$ cat src/rtl/sdram_init_ref.sv
// SDRAM power-up sequencer (wait, PRECHARGE-all, N x AUTO-REFRESH, MRS)
// followed by a periodic auto-refresh engine with a req/en/done handshake.
module sdram_init_ref #(
  parameter int unsigned CLK_FREQ_MHZ     = 50,
  parameter int unsigned INIT_WAIT_US     = 200,
  parameter int unsigned ADDR_W           = 13,
  parameter int unsigned BA_W             = 2,
  parameter int unsigned TRP_CYC          = 2,
  parameter int unsigned TRFC_CYC         = 7,
  parameter int unsigned TMRD_CYC         = 2,
  parameter int unsigned INIT_REF_NUM     = 8,
  parameter int unsigned CAS_LAT          = 3,
  parameter int unsigned BURST_CODE       = 3,
  parameter int unsigned WB_SINGLE        = 0,
  parameter int unsigned REF_INTERVAL_CYC = 390
) (
  input  logic              i_clk,
  input  logic              i_rst_n,
  output logic [3:0]        o_cmd,
  output logic [ADDR_W-1:0] o_addr,
  output logic [BA_W-1:0]   o_ba,
  output logic              o_flag_init_end,
  output logic              o_ref_req,
  input  logic              i_ref_en,
  output logic              o_ref_done,
  output logic              o_ref_overrun
);

  localparam int unsigned WAIT_CYC = INIT_WAIT_US * CLK_FREQ_MHZ;
  localparam int unsigned MAX_A    = (WAIT_CYC > TRFC_CYC) ? WAIT_CYC : TRFC_CYC;
  localparam int unsigned MAX_B    = (TRP_CYC > TMRD_CYC) ? TRP_CYC : TMRD_CYC;
  localparam int unsigned MAX_T    = (MAX_A > MAX_B) ? MAX_A : MAX_B;
  localparam int unsigned CNT_W    = $clog2(MAX_T + 1);
  localparam int unsigned RI_W     = $clog2(REF_INTERVAL_CYC + 1);
  localparam int unsigned REFN_W   = $clog2(INIT_REF_NUM + 1);

  localparam logic [3:0] CMD_NOP  = 4'b0111;
  localparam logic [3:0] CMD_PRE  = 4'b0010;
  localparam logic [3:0] CMD_AREF = 4'b0001;
  localparam logic [3:0] CMD_MRS  = 4'b0000;

  localparam logic [9:0] MODE_BITS = {1'(WB_SINGLE), 2'b00, 3'(CAS_LAT), 1'b0, 3'(BURST_CODE)};
  localparam logic [ADDR_W-1:0] MRS_VAL  = ADDR_W'(MODE_BITS);
  localparam logic [ADDR_W-1:0] PRE_ADDR = ADDR_W'(11'h400);

  typedef enum logic [3:0] {
    S_WAIT, S_PRE, S_TRP, S_AREF, S_TRFC, S_MRS, S_TMRD,
    S_IDLE, S_RPRE, S_RTRP, S_RAREF, S_RTRFC
  } state_t;

  state_t              r_state, w_state_nxt;
  logic [CNT_W-1:0]    r_cnt;
  logic [REFN_W-1:0]   r_aref_cnt;
  logic [RI_W-1:0]     r_icnt;
  logic [3:0]          r_cmd, w_cmd_nxt;
  logic [ADDR_W-1:0]   r_addr, w_addr_nxt;
  logic                r_flag, r_ref_req, r_done, r_ovr;
  logic                w_cnt_clr, w_aref_inc, w_init_done, w_grant, w_done, w_wrap;

  // Next-state, spacing-counter control and the command to register
  always_comb begin
    w_state_nxt = r_state;
    w_cnt_clr   = 1'b0;
    w_aref_inc  = 1'b0;
    w_init_done = 1'b0;
    w_grant     = 1'b0;
    w_done      = 1'b0;
    w_cmd_nxt   = CMD_NOP;
    w_addr_nxt  = '0;
    w_wrap      = r_flag && (r_icnt == RI_W'(REF_INTERVAL_CYC - 1));
    case (r_state)
      S_WAIT: if (r_cnt == CNT_W'(WAIT_CYC)) begin
        w_state_nxt = S_PRE;
        w_cnt_clr   = 1'b1;
      end
      S_PRE, S_TRP: if (r_cnt == CNT_W'(TRP_CYC - 1)) begin
        w_state_nxt = S_AREF;
        w_cnt_clr   = 1'b1;
        w_aref_inc  = 1'b1;
      end else begin
        w_state_nxt = S_TRP;
      end
      S_AREF, S_TRFC: if (r_cnt == CNT_W'(TRFC_CYC - 1)) begin
        w_cnt_clr = 1'b1;
        if (r_aref_cnt == REFN_W'(INIT_REF_NUM)) begin
          w_state_nxt = S_MRS;
        end else begin
          w_state_nxt = S_AREF;
          w_aref_inc  = 1'b1;
        end
      end else begin
        w_state_nxt = S_TRFC;
      end
      S_MRS, S_TMRD: if (r_cnt == CNT_W'(TMRD_CYC - 1)) begin
        w_state_nxt = S_IDLE;
        w_init_done = 1'b1;
      end else begin
        w_state_nxt = S_TMRD;
      end
      S_IDLE: if (r_ref_req && i_ref_en) begin
        w_state_nxt = S_RPRE;
        w_cnt_clr   = 1'b1;
        w_grant     = 1'b1;
      end
      S_RPRE, S_RTRP: if (r_cnt == CNT_W'(TRP_CYC - 1)) begin
        w_state_nxt = S_RAREF;
        w_cnt_clr   = 1'b1;
      end else begin
        w_state_nxt = S_RTRP;
      end
      S_RAREF, S_RTRFC: if (r_cnt == CNT_W'(TRFC_CYC - 1)) begin
        w_state_nxt = S_IDLE;
        w_cnt_clr   = 1'b1;
        w_done      = 1'b1;
      end else begin
        w_state_nxt = S_RTRFC;
      end
      default: w_state_nxt = S_WAIT;
    endcase
    case (w_state_nxt)
      S_PRE, S_RPRE: begin
        w_cmd_nxt  = CMD_PRE;
        w_addr_nxt = PRE_ADDR;
      end
      S_AREF, S_RAREF: w_cmd_nxt = CMD_AREF;
      S_MRS: begin
        w_cmd_nxt  = CMD_MRS;
        w_addr_nxt = MRS_VAL;
      end
      default: w_cmd_nxt = CMD_NOP;
    endcase
  end

  always_ff @(posedge i_clk) begin
    if (!i_rst_n) begin
      r_state    <= S_WAIT;
      r_cnt      <= '0;
      r_aref_cnt <= '0;
    end else begin
      r_state <= w_state_nxt;
      if (w_cnt_clr) begin
        r_cnt <= '0;
      end else if (r_state != S_IDLE) begin
        r_cnt <= r_cnt + CNT_W'(1);
      end
      if (w_aref_inc) begin
        r_aref_cnt <= r_aref_cnt + REFN_W'(1);
      end
    end
  end

  // Output registers and refresh-interval bookkeeping; a wrap beats a grant clear
  always_ff @(posedge i_clk) begin
    if (!i_rst_n) begin
      r_cmd     <= CMD_NOP;
      r_addr    <= '0;
      r_flag    <= 1'b0;
      r_ref_req <= 1'b0;
      r_done    <= 1'b0;
      r_ovr     <= 1'b0;
      r_icnt    <= '0;
    end else begin
      r_cmd  <= w_cmd_nxt;
      r_addr <= w_addr_nxt;
      r_done <= w_done;
      if (w_init_done) begin
        r_flag <= 1'b1;
      end
      if (!r_flag || w_wrap) begin
        r_icnt <= '0;
      end else begin
        r_icnt <= r_icnt + RI_W'(1);
      end
      if (w_wrap) begin
        r_ref_req <= 1'b1;
        if (r_ref_req && !w_grant) begin
          r_ovr <= 1'b1;
        end
      end else if (w_grant) begin
        r_ref_req <= 1'b0;
      end
    end
  end

  assign o_cmd           = r_cmd;
  assign o_addr          = r_addr;
  assign o_ba            = '0;
  assign o_flag_init_end = r_flag;
  assign o_ref_req       = r_ref_req;
  assign o_ref_done      = r_done;
  assign o_ref_overrun   = r_ovr;

endmodule

$ cat config.mk
export PLATFORM = ihp-sg13g2
export DESIGN_NAME = sdram_init_ref
export DESIGN_NICKNAME = d
export VERILOG_FILES = /design/src/rtl/sdram_init_ref.sv
export SDC_FILE = /design/constraint.sdc
export NUM_CORES = 1
export LEC_CHECK = 0
export BUFFER_PORTS_ARGS = -buffer_cell sg13g2_buf_4
export CORE_ASPECT_RATIO = 1.4
export CORE_MARGIN = 25
export CORE_UTILIZATION = 50
export CTS_CLUSTER_DIAMETER = 80
export DETAILED_ROUTE_END_ITERATION = 6
export PLACE_DENSITY = 0.74
export SKIP_LAST_GASP = 1
export SLEW_MARGIN = 10
export SYNTH_ARGS = -nofsm -noshare
export SYNTH_HDL_FRONTEND = slang
export SYNTH_SLANG_ARGS = --single-unit
$ cat constraint.sdc
create_clock -name i_clk -period 1.5 [get_ports i_clk]
set_input_delay 0.3 -clock i_clk [delete_from_list [all_inputs] [get_ports i_clk]]
set_output_delay 0.3 -clock i_clk [all_outputs]
set_load 0.02 [all_outputs]
# Yosys cells after proc, flatten, opt, wreduce, memory -nomap -nowiden
# Index checks and enable logic that the tools add are counted.
[word_totals] reg_bits=52 inputBits=3
[op_classes] n_addsub=3 eq_ne=22 mux=23 bitwise=1 reduce_logical=21
[ops] cell="4-bit equality test (second input constant)" count=7
[ops] cell="4-bit case mux with 7 select lines" count=1
[ops] cell="11-bit case mux with 2 select lines" count=1
[ops] cell="4-bit by 3-bit equality test with 1-bit output (second input constant)" count=5
[ops] cell="2-bit OR reduction" count=9
[ops] cell="4-bit two-way mux" count=4
[ops] cell="14-bit by 1-bit adder with 14-bit output (second input constant)" count=1
[ops] cell="14-bit by 1-bit equality test with 1-bit output (second input constant)" count=1
[ops] cell="14-bit equality test (second input constant)" count=1
[ops] cell="14-bit by 3-bit equality test with 1-bit output (second input constant)" count=1
[ops] cell="4-bit by 2-bit equality test with 1-bit output (second input constant)" count=3
[ops] cell="1-bit two-way mux" count=12
[ops] cell="9-bit by 1-bit adder with 9-bit output (second input constant)" count=1
[ops] cell="9-bit equality test (second input constant)" count=1
[ops] cell="3-bit case mux with 3 select lines" count=1
[ops] cell="4-bit by 1-bit equality test with 1-bit output (second input constant)" count=2
[ops] cell="4-bit OR reduction" count=2
[ops] cell="4-bit by 1-bit adder with 4-bit output (second input constant)" count=1
[ops] cell="4-bit zero test" count=1
[ops] cell="4-bit by 3-bit inequality test with 1-bit output (second input constant)" count=1
[ops] cell="1-bit case mux with 4 select lines" count=1
[ops] cell="2-bit AND reduction" count=2
[ops] cell="1-bit logical AND" count=3
[ops] cell="3-bit two-way mux" count=1
[ops] cell="6 further kinds" count=7

# Longest topological paths before layout
# Gate-level depths: netlist (run 1).
[logic_depth] word_depth=7 mapped_depth=10 mapped_depth_nobuf=7

# Worst setup path after synthesis (run 1)
# No wires, ideal clock.
[synth_path] path_kind="reg-to-reg" from="reg r_cnt[8]" to="reg r_aref_cnt[3]" arrival_ns=1.372 setup_slack_ns=0.006 stages_incl_launch_ff=8 path_buffers=0 synth_period_minus_slack_ns=1.494 path_cell_list="dfrbpq_1 -> or4_1 -> nor4_2 -> a21oi_2 -> nor3_2 -> nand3_1 -> nor4_2 -> mux2_1"
[synth_between] elab_chain_len=3
[synth_lines] item="start: declaration" line="52" text="logic [CNT_W-1:0] r_cnt;"
[synth_lines] item="start signal: assignment" line="144" text="r_cnt <= r_cnt + CNT_W'(1);"
[synth_lines] item="14-bit by 3-bit equality test with 1-bit output or 14-bit by 1-bit equality test with 1-bit output (tied branches)" line="83, 76"
[synth_lines] item="1-bit two-way mux (on tied branches)" line="83, 76"
[synth_lines] item="1-bit case mux with 2 select lines (*)" line="71" text="case (r_state)"
[synth_lines] item="end signal: assignment" line="147" text="r_aref_cnt <= r_aref_cnt + REFN_W'(1);"
[synth_lines] item="end: declaration" line="53" text="logic [REFN_W-1:0] r_aref_cnt;"
# Mark *: on every way between the ends. The rest lies on a longest branch, timed or not.
# A chain may end at the register's enable or synchronous reset.

# Final worst setup path (run 1)
[layout_path] from="reg r_cnt[3]" to="reg r_aref_cnt[1]"
# Same word-level chain as after synthesis.

==> results.cfg, run 1 <==
[worst_setup_path]
r2r_setup_slack_ps = 10
cp.depth = 8
critical_path_class = flip-flop to flip-flop
cp-startpoint = r_cnt[3]
crit_end = r_aref_cnt[1]
crit_slowest_cell = or4_1
worstSetupEndpointType = flip-flop
worstPathBufferInverterCount = 1
worstPathCellList = or4_1 > nor4_2 > a21oi_2 > nor3_2 > nand3_1 > buf_4 > nor3_1 > mux2_1
start_kind = flip-flop
r2r_cells = 8
worstPathMaxFanout = 4
worstPathRequired_ps = 1620
crit_family = simple AND/OR/NAND/NOR gates
reg2reg_to = r_aref_cnt[1]
worstPathArrival_ps = 1600
timing.critical_path.slowest_cell_delay_ps = 230
r2r_start = r_cnt[3]

[finish]
layout_common_cells = nor2_1, tiehi, buf_1
stdcell_count = 335
nFillCells = 403
nNetsFinal = 340
drive_gt1_frac = 0.128
final_common_cell = nor2_1
final_cell_area_mm2 = 0.00475
num_antenna_cells = 0
utilization = 0.633
syn_to_final_growth_pct = 23.2

[sta]
fin_crit_sh = 0.992
fin_crit_ps = 1490
final-max-slew-violation-count = 0
fin_setup_tns_ps = 0
setup_violations = 0
grt_setup_unrepaired = true
drv_fanout = 0
finClkSkew_ps = 6.60
hold_ws_ps = 236
slew_headroom = 0.920
setup_ws_ps = 11.6
max_freq_mhz = 672
report.final.hold_viol_count = 0
worst_pin_slew_ps = 200

[yosys]
synth_area_mm2 = 0.00385
synth-xor-area-share = 0.0829
synth_compound_gate_area_share = 0.0396
synth_top_area_share = 0.509
netlist_instances = 240
synthTopCellsByArea = dfrbpq_1, nor2_1, xnor2_1
yosysUniqueCellTypes = 30
yosys.area_share.simple = 0.288
ys_warn_count = 1
yosysTopAreaCell = dfrbpq_1
ys_seq_area_frac = 0.509
synth_comb_area_leader = simple AND/OR/NAND/NOR gates
synth_seq_cells = 40
synth.mux.area_fraction = 0.0141
syn_avg_cell_area_um2 = 16.0

[clock_network]
cts_buffers = 9
clockRootBuffer = buf_4
clk_pin_slew_ps = 40
cts_hold_buf = 0
cts-htree-levels = 3
cts.sinks = 40
ctsLongestPathBuffers = 2
clk_latency_ps = 230
cts_tree = done

[floorplanning]
die_w_um = 124
core-area_mm2 = 0.00750
ioPinCount = 26
initial_core_util = 0.514
die_area_mm2 = 0.0191
num_rows = 27
chipHeight_um = 154
tapcell.inserted = 0

[placed_design]
dp_hpwl_mm = 5.01
globalplace.congestion = 0.501
placedCellCount = 315
placed_area_mm2 = 0.00450
pre_cts_slack_ps = -26.9
io_buffers = 14

[detailed_routing]
wl_metal3_mm = 2.31
ant_nets = 0
drt_wl_total_mm = 6.43
dr_total_vias = 1695
wl_per_cell_um = 19.2
first_pass_iters = 4
drc = 0
drt-metal2-wl_mm = 3.77
viasPerCell = 5.06
drtIter0Drc = 78
wl_metal4_um = 350

[global_routing]
grt_first_pass_wirelength_mm = 10.5
antenna_found_initial = 0
grt-ovfl-total = 0
first_global_vias = 1729
grt_usage = 0.0493
grt_max_degree = 9

[power]
peakVddDrop_mv = 3.05
fin_total_pwr_mw = 1.96
powerDensity_mw_per_mm2 = 412
power.leakage_nw = 188

[flow_run]
max-cap-violations = 0

[hold_path]
min_path_type = primary input to flip-flop

[outcome]
status = finished clean
tightest hold or removal path, cell delays in order:
cell	delay [ps]
buf_4	70
nand2_1	30
inv_1	30
state kept, by name, summed over array words and instances, names as in the netlist:
signal and cells:
r_icnt 9, o_ref_overrun 1, r_state 4, r_cnt 14
o_ref_req 1, o_cmd 3, o_ref_done 1, r_aref_cnt 4
o_flag_init_end 1, o_addr 2
power breakdown:
part,internal (mW),switching (mW)
Combinational,0.0176,0.0473
Clock,0.220,0.232
Sequential,1.44,0.00349
cells by family (layout without fill, tap and decap cells):
group                  after synthesis  in the layout
AO/OA/AOI/OAI                       16             16
buffers and inverters               38             84
multiplexers                         3              3
XOR/XNOR                            22             22
other                                2             51
flip-flops                          40             40
AND/OR/NAND/NOR                    119            119
layer usage:
layer	global-route usage	share of wire
Metal5	0	0
Metal3	0.0651	0.36
Metal4	0.00218	0.054
Metal2	0.139	0.59
what timing repair did:
item | 4_1_cts | 5_1_grt
hold endpoints to repair | 0 | 0
resized for setup | 0 | 9
gates cloned | 0 | 0
setup buffers | 2 | 10
pin swaps | 3 | 11
endpoints found under the setup margin | 4 | 17
how the worst min path moves through the flow:
stage               startpoint             to  cells after the start
global placement     r_icnt[0]      r_icnt[0]                      1
global route           i_rst_n  o_ref_overrun                      3
CTS                    i_rst_n  o_ref_overrun                      3
detailed placement   r_icnt[0]      r_icnt[0]                      1
floorplan            r_icnt[0]      r_icnt[0]                      1
finish                 i_rst_n  o_ref_overrun                      3
cell type report:
type	instances	area [um^2]	area share
clock buffer	9	131	0.0275
inverter	18	98.0	0.0206
sequential	40	1970	0.414
tie	51	370	0.0780
timing repair buffer	57	530	0.112
multi-input combinational	160	1650	0.348
cell usage after synthesis (all sizes together):
| cell type | count |
|---|---|
| a21oi | 9 |
| a22oi | 1 |
| and2 | 6 |
| and3 | 1 |
| and4 | 4 |
| buf | 20 |
| dfrbpq | 40 |
| inv | 18 |
| mux2 | 3 |
| nand2 | 16 |
| nand2b | 1 |
| nand3 | 12 |
| nand3b | 2 |
| nand4 | 5 |
| nor2 | 44 |
| nor2b | 1 |
| nor3 | 10 |
| nor4 | 5 |
| o21ai | 6 |
| or2 | 3 |
| or3 | 3 |
| or4 | 6 |
| tiehi | 1 |
| tielo | 1 |
| xnor2 | 12 |
| xor2 | 10 |
No activity file was read; power rests on OpenSTA's default activity.
==> run 2, diff against run 1 <==
--- a/config.mk
+++ b/config.mk
@@ -9,8 +9,7 @@
 export CORE_ASPECT_RATIO = 1.4
 export CORE_MARGIN = 25
-export CORE_UTILIZATION = 50
+export CORE_UTILIZATION = 30
 export CTS_CLUSTER_DIAMETER = 80
 export DETAILED_ROUTE_END_ITERATION = 6
-export PLACE_DENSITY = 0.74
 export SKIP_LAST_GASP = 1
 export SLEW_MARGIN = 10
==> constraint.sdc (replaced) <==
create_clock -name i_clk -period 1.5 [get_ports i_clk]
set_input_delay 0.075 -clock i_clk [delete_from_list [all_inputs] [get_ports i_clk]]
set_output_delay 0.075 -clock i_clk [all_outputs]
set_load 0.02 [all_outputs]
==> run 2 against run 1 <==
  * Global-route usage shrank 1.6 points
  * The flow now finishes with violations (setup timing)
  * Final cell count shrank 0.30%
  * Critical path type unchanged
  * Die area grew 40%
  * Sequential cell count is the same
  * First-iteration DRC count grew 19%
  * Routed wire length grew 0.89%
  * Highest routed layer unchanged
  * Combinational power shrank 2%
  * Critical endpoint is now r_aref_cnt[2]
  * Setup slack lost 80 ps
  * Core utilization shrank 26 points
  * Via count grew 2.5%
  * Worst hold slack lost 210 ps
==> results.cfg, run 2 (synthesis gave the netlist of run 1 again) <==
[outcome]
status = complete, but fails checks
violations = setup timing

[finish]
final_common_cell = nor2_1
ff_latch_area_mm2 = 0.00196
nFillCells = 819
largest_register_ffs = 14
drive_gt1_frac = 0.126
num_antenna_cells = 0
stdcell_count = 334
reg.largest.list = r_cnt (14), r_icnt (9)
multi_input_area_mm2 = 0.00166
syn_to_final_growth_pct = 23.3
nNetsFinal = 339
largest_register = r_cnt
layout_common_cells = nor2_1, dfrbpq_1, tiehi
utilization = 0.378

[worst_setup_path]
timing.critical_path.slowest_cell_delay_ps = 270
critical_path_class = flip-flop to flip-flop
crit_family = simple AND/OR/NAND/NOR gates
worstPathCellList = or4_1 > nor4_2 > a21oi_2 > nor3_2 > nand3_1 > buf_4 > nor3_1 > mux2_1
worstPathBufferInverterCount = 1
worstPathRequired_ps = 1610
start_kind = flip-flop
crit_slowest_cell = nor4_2
worstPathArrival_ps = 1680
worstPathMaxFanout = 4
worstSetupEndpointType = flip-flop

[flow_run]
max-cap-violations = 0

[global_routing]
antenna_found_initial = 0
grt_first_pass_wirelength_mm = 10.1
grt_usage = 0.0335
grt-ovfl-total = 0
grt_max_degree = 9
first_global_vias = 1714

[sta]
hold_ws_ps = 22.5
slew_headroom = 0.898
report.final.hold_viol_count = 0
worst_pin_slew_ps = 256
setup_violations = 3
grt_setup_unrepaired = true
fin_crit_sh = 1.05
finClkSkew_ps = 4.02
max_freq_mhz = 638
final-max-slew-violation-count = 0
setup_ws_ps = -68.5
drv_fanout = 0
fin_crit_ps = 1570

[detailed_routing]
wl_metal4_um = 170
dr_total_vias = 1737
wl_per_cell_um = 19.4
first_pass_iters = 4
drt_wl_total_mm = 6.49
ant_nets = 0
viasPerCell = 5.20
highest_layer = Metal4
wl_metal3_mm = 2.56
drt-metal2-wl_mm = 3.76
drc = 0
drtIter0Drc = 93

[power]
power.leakage_nw = 503
powerDensity_mw_per_mm2 = 409
peakVddDrop_mv = 2.20

[floorplanning]
num_rows = 35
core-area_mm2 = 0.0126
chipHeight_um = 184
ioPinCount = 26
die_w_um = 146
die_area_mm2 = 0.0268
tapcell.inserted = 0
initial_core_util = 0.306

[clock_network]
ctsLongestPathBuffers = 2
clockRootBuffer = buf_4
cts-htree-levels = 3
clk_pin_slew_ps = 40
cts_hold_buf = 0
cts_tree = done
cts_buffers = 9
cts.sinks = 40
clk_latency_ps = 220

[placed_design]
dp_hpwl_mm = 5.07
placedCellCount = 315
io_buffers = 14
globalplace.congestion = 0.502
pre_cts_slack_ps = -42.7

[hold_path]
min_path_type = primary input to flip-flop
-- run 2: cell count changes in the layout (fill, tap and decap cells not counted), sizes merged --
cell / change
buf: -1
-- run 2: cell type report --
type                       instances  area share
clock buffer                       9      0.0275
timing repair buffer              56       0.111
tie                               51      0.0779
sequential                        40       0.413
multi-input combinational        160       0.350
inverter                          18      0.0206
-- run 2: worst paths after layout --
path | start | endpoint | slack, ps | cells after the start
worst max-delay path | r_cnt[12] | r_aref_cnt[2] | -70 | 8
worst min-delay path | i_rst_n | o_ref_overrun | 20 | 3
worst min register to register | r_icnt[0] | r_icnt[0] | 310 | 1
worst max register to register | r_cnt[12] | r_aref_cnt[2] | -70 | 8
-- run 2: metal layers --
layer   up-vias  global-route usage
Metal2      754              0.0913
Metal5        -                   0
Metal1      955                   -
Metal3       28              0.0479
Metal4        0                   0
-- run 2: report_power, final --
part	switching (mW)	internal (mW)	total, mW
clock	0.218	0.219	0.438
combinational	0.0467	0.0165	0.0633
sequential	0.00337	1.44	1.44
total	0.268	1.67	1.94
-- run 2: repair_timing --
action / CTS / global route
setup buffers: 1 / 10
pin swaps: 1 / 10
gates resized for setup: 1 / 8
endpoints found under the setup margin: 5 / 12
gates cloned: 0 / 0
-- run 2: metrics by stage --
| step | total power, mW | area (um^2) | TNS [ps] |
|---|---|---|---|
| finish | 1.94 | 4750 | -98.8 |
| global route | 2.01 | 4750 | -600 |
| CTS | 1.96 | 4650 | 0 |
| detailed placement | 1.51 | 4500 | -134 |
| global placement | 1.51 | 4500 | 0 |
| floorplan | 1.51 | 4210 | 0 |
-- run 2: tightest hold or removal path: stages --
cell     delay (ps)
buf_4            80
nand2_1          40
inv_1            20
==> run 3, diff against run 2 <==
REMOVE_ABC_BUFFERS = 1   (was unset)
SKIP_LAST_GASP = unset   (was 1)
==> run 3 against run 2 <==
  * The flow now finishes without violations
  * Critical path depth up 1
  * Total power up 0.90%
  * Highest routed layer unchanged
  * Routed wire length rose by 0.60%
==> results.cfg, run 3 (synthesis gave the netlist of run 1 again) <==
[detailed_routing]
drt-metal2-wl_mm = 3.86
drtIter0Drc = 94
drc = 0
wl_metal3_mm = 2.51
viasPerCell = 5.15
first_pass_iters = 4
wl_per_cell_um = 19.3
drt_wl_total_mm = 6.53
dr_total_vias = 1746
wl_metal4_um = 150
ant_nets = 0

[finish]
nNetsFinal = 344
layout_common_cells = nor2_1, buf_1, dfrbpq_1, tiehi, buf_4
drive_gt1_frac = 0.121
utilization = 0.381
num_antenna_cells = 0
largest_register = r_cnt
reg.largest.list = r_cnt (14), r_icnt (9)
largest_register_ffs = 14
final_common_cell = nor2_1
syn_to_final_growth_pct = 24.4

[clock_network]
cts-htree-levels = 3
clk_latency_ps = 230
ctsLongestPathBuffers = 2
clockRootBuffer = buf_4
cts_hold_buf = 0
cts_buffers = 9
cts_tree = done
cts.sinks = 40
clk_pin_slew_ps = 40

[floorplanning]
chipHeight_um = 184
die_w_um = 146
initial_core_util = 0.306
num_rows = 35
ioPinCount = 26
tapcell.inserted = 0
die_area_mm2 = 0.0268
core-area_mm2 = 0.0126

[hold_path]
worstHoldEndpoint = o_flag_init_end
holdCritStartpoint = i_rst_n
hold_depth = 3
min_path_type = primary input to flip-flop

[power]
peakVddDrop_mv = 3.11
power.leakage_nw = 497
powerDensity_mw_per_mm2 = 409

[global_routing]
grt_usage = 0.0359
grt_first_pass_wirelength_mm = 10.6
grt-ovfl-total = 0
grt_max_degree = 9
first_global_vias = 1746
antenna_found_initial = 0

[placed_design]
globalplace.congestion = 0.498
dp_hpwl_mm = 5.00
io_buffers = 14
pre_cts_slack_ps = -66.2

[outcome]
status = finished clean

[worst_setup_path]
reg2reg_to = r_aref_cnt[1]
start_kind = flip-flop
worstPathRequired_ps = 1620
r2r_setup_slack_ps = 20
cp-startpoint = r_cnt[8]
worstSetupEndpointType = flip-flop
critical_path_class = flip-flop to flip-flop
worstPathArrival_ps = 1600
r2r_cells = 9
r2r_start = r_cnt[8]
worstPathMaxFanout = 5

[sta]
setup_violations = 0
finClkSkew_ps = 5.29
final-max-slew-violation-count = 0
drv_fanout = 0
fin_setup_tns_ps = 0
grt_setup_unrepaired = true
report.final.hold_viol_count = 0
setup_ws_ps = 17.7
fin_crit_sh = 0.988
worst_pin_slew_ps = 202
fin_crit_ps = 1480
slew_headroom = 0.919
max_freq_mhz = 675

[flow_run]
max-cap-violations = 0
[run 3: cell types whose count changed in the layout (fill, tap and decap cells not counted)]
cell,delta
a21oi_2,-1
buf_2,+1
and4_2,-1
and4_1,+1
a21oi_1,+1
buf_4,-1
buf_1,+4
buf_8,+1
[run 3: per-layer routing]
layer,vias to the layer above,GRT usage,share of wire
Metal5,-,0,0
Metal3,25,0.0490,0.39
Metal4,0,0,0.023
Metal1,968,-,-
Metal2,753,0.101,0.59
[run 3: area by class of cell]
type / instances / area, um^2
clock buffer: 9 / 131
fill: 829 / 7780
multi-input combinational: 160 / 1660
tie: 51 / 370
timing repair buffer: 61 / 575
sequential: 40 / 1960
inverter: 18 / 98.0
[run 3: how the worst max path moves through the flow]
stage	endpoint	slack (ps)	cells after the start
CTS	r_aref_cnt[3]	-0.5	8
detailed placement	r_aref_cnt[3]	-70	7
floorplan	r_aref_cnt[3]	6	7
global placement	r_aref_cnt[3]	-1	7
global route	r_aref_cnt[0]	-80	10
finish	r_aref_cnt[1]	20	9
[run 3: where the power goes]
part,total (mW),switching (mW),internal [mW]
logic,0.0667,0.0478,0.0188
registers,1.44,0.00340,1.44
clock network,0.453,0.233,0.220
total,1.96,0.284,1.67
[run 3: stage by stage]
stage / hold WS [ps] / area [um^2] / total power [mW] / cells
3_3_place_gp: 249 / 4510 / 1.52 / 314
5_1_grt: 3.17 / 4790 / 2.03 / 339
2_1_floorplan: 154 / 4060 / 1.50 / 269
4_1_cts: 5.42 / 4730 / 1.98 / 334
6_report: 13.6 / 4790 / 1.96 / 339
3_5_place_dp: 254 / 4510 / 1.52 / 314
[run 3: worst max-delay path, cell delays in order, from the launching register on]
cell	delay [ps]
dfrbpq_1	180
or4_1	240
nor4_2	170
buf_2	120
a21oi_1	80
a21oi_2	90
nand3_1	100
buf_4	110
nor3_1	100
mux2_1	180
[run 3: repair_timing]
action | CTS | global route
setup buffers | 11 | 7
gates resized for setup | 1 | 7
cloned | 0 | 0
endpoints found under the setup margin | 4 | 16
pin swaps | 7 | 7
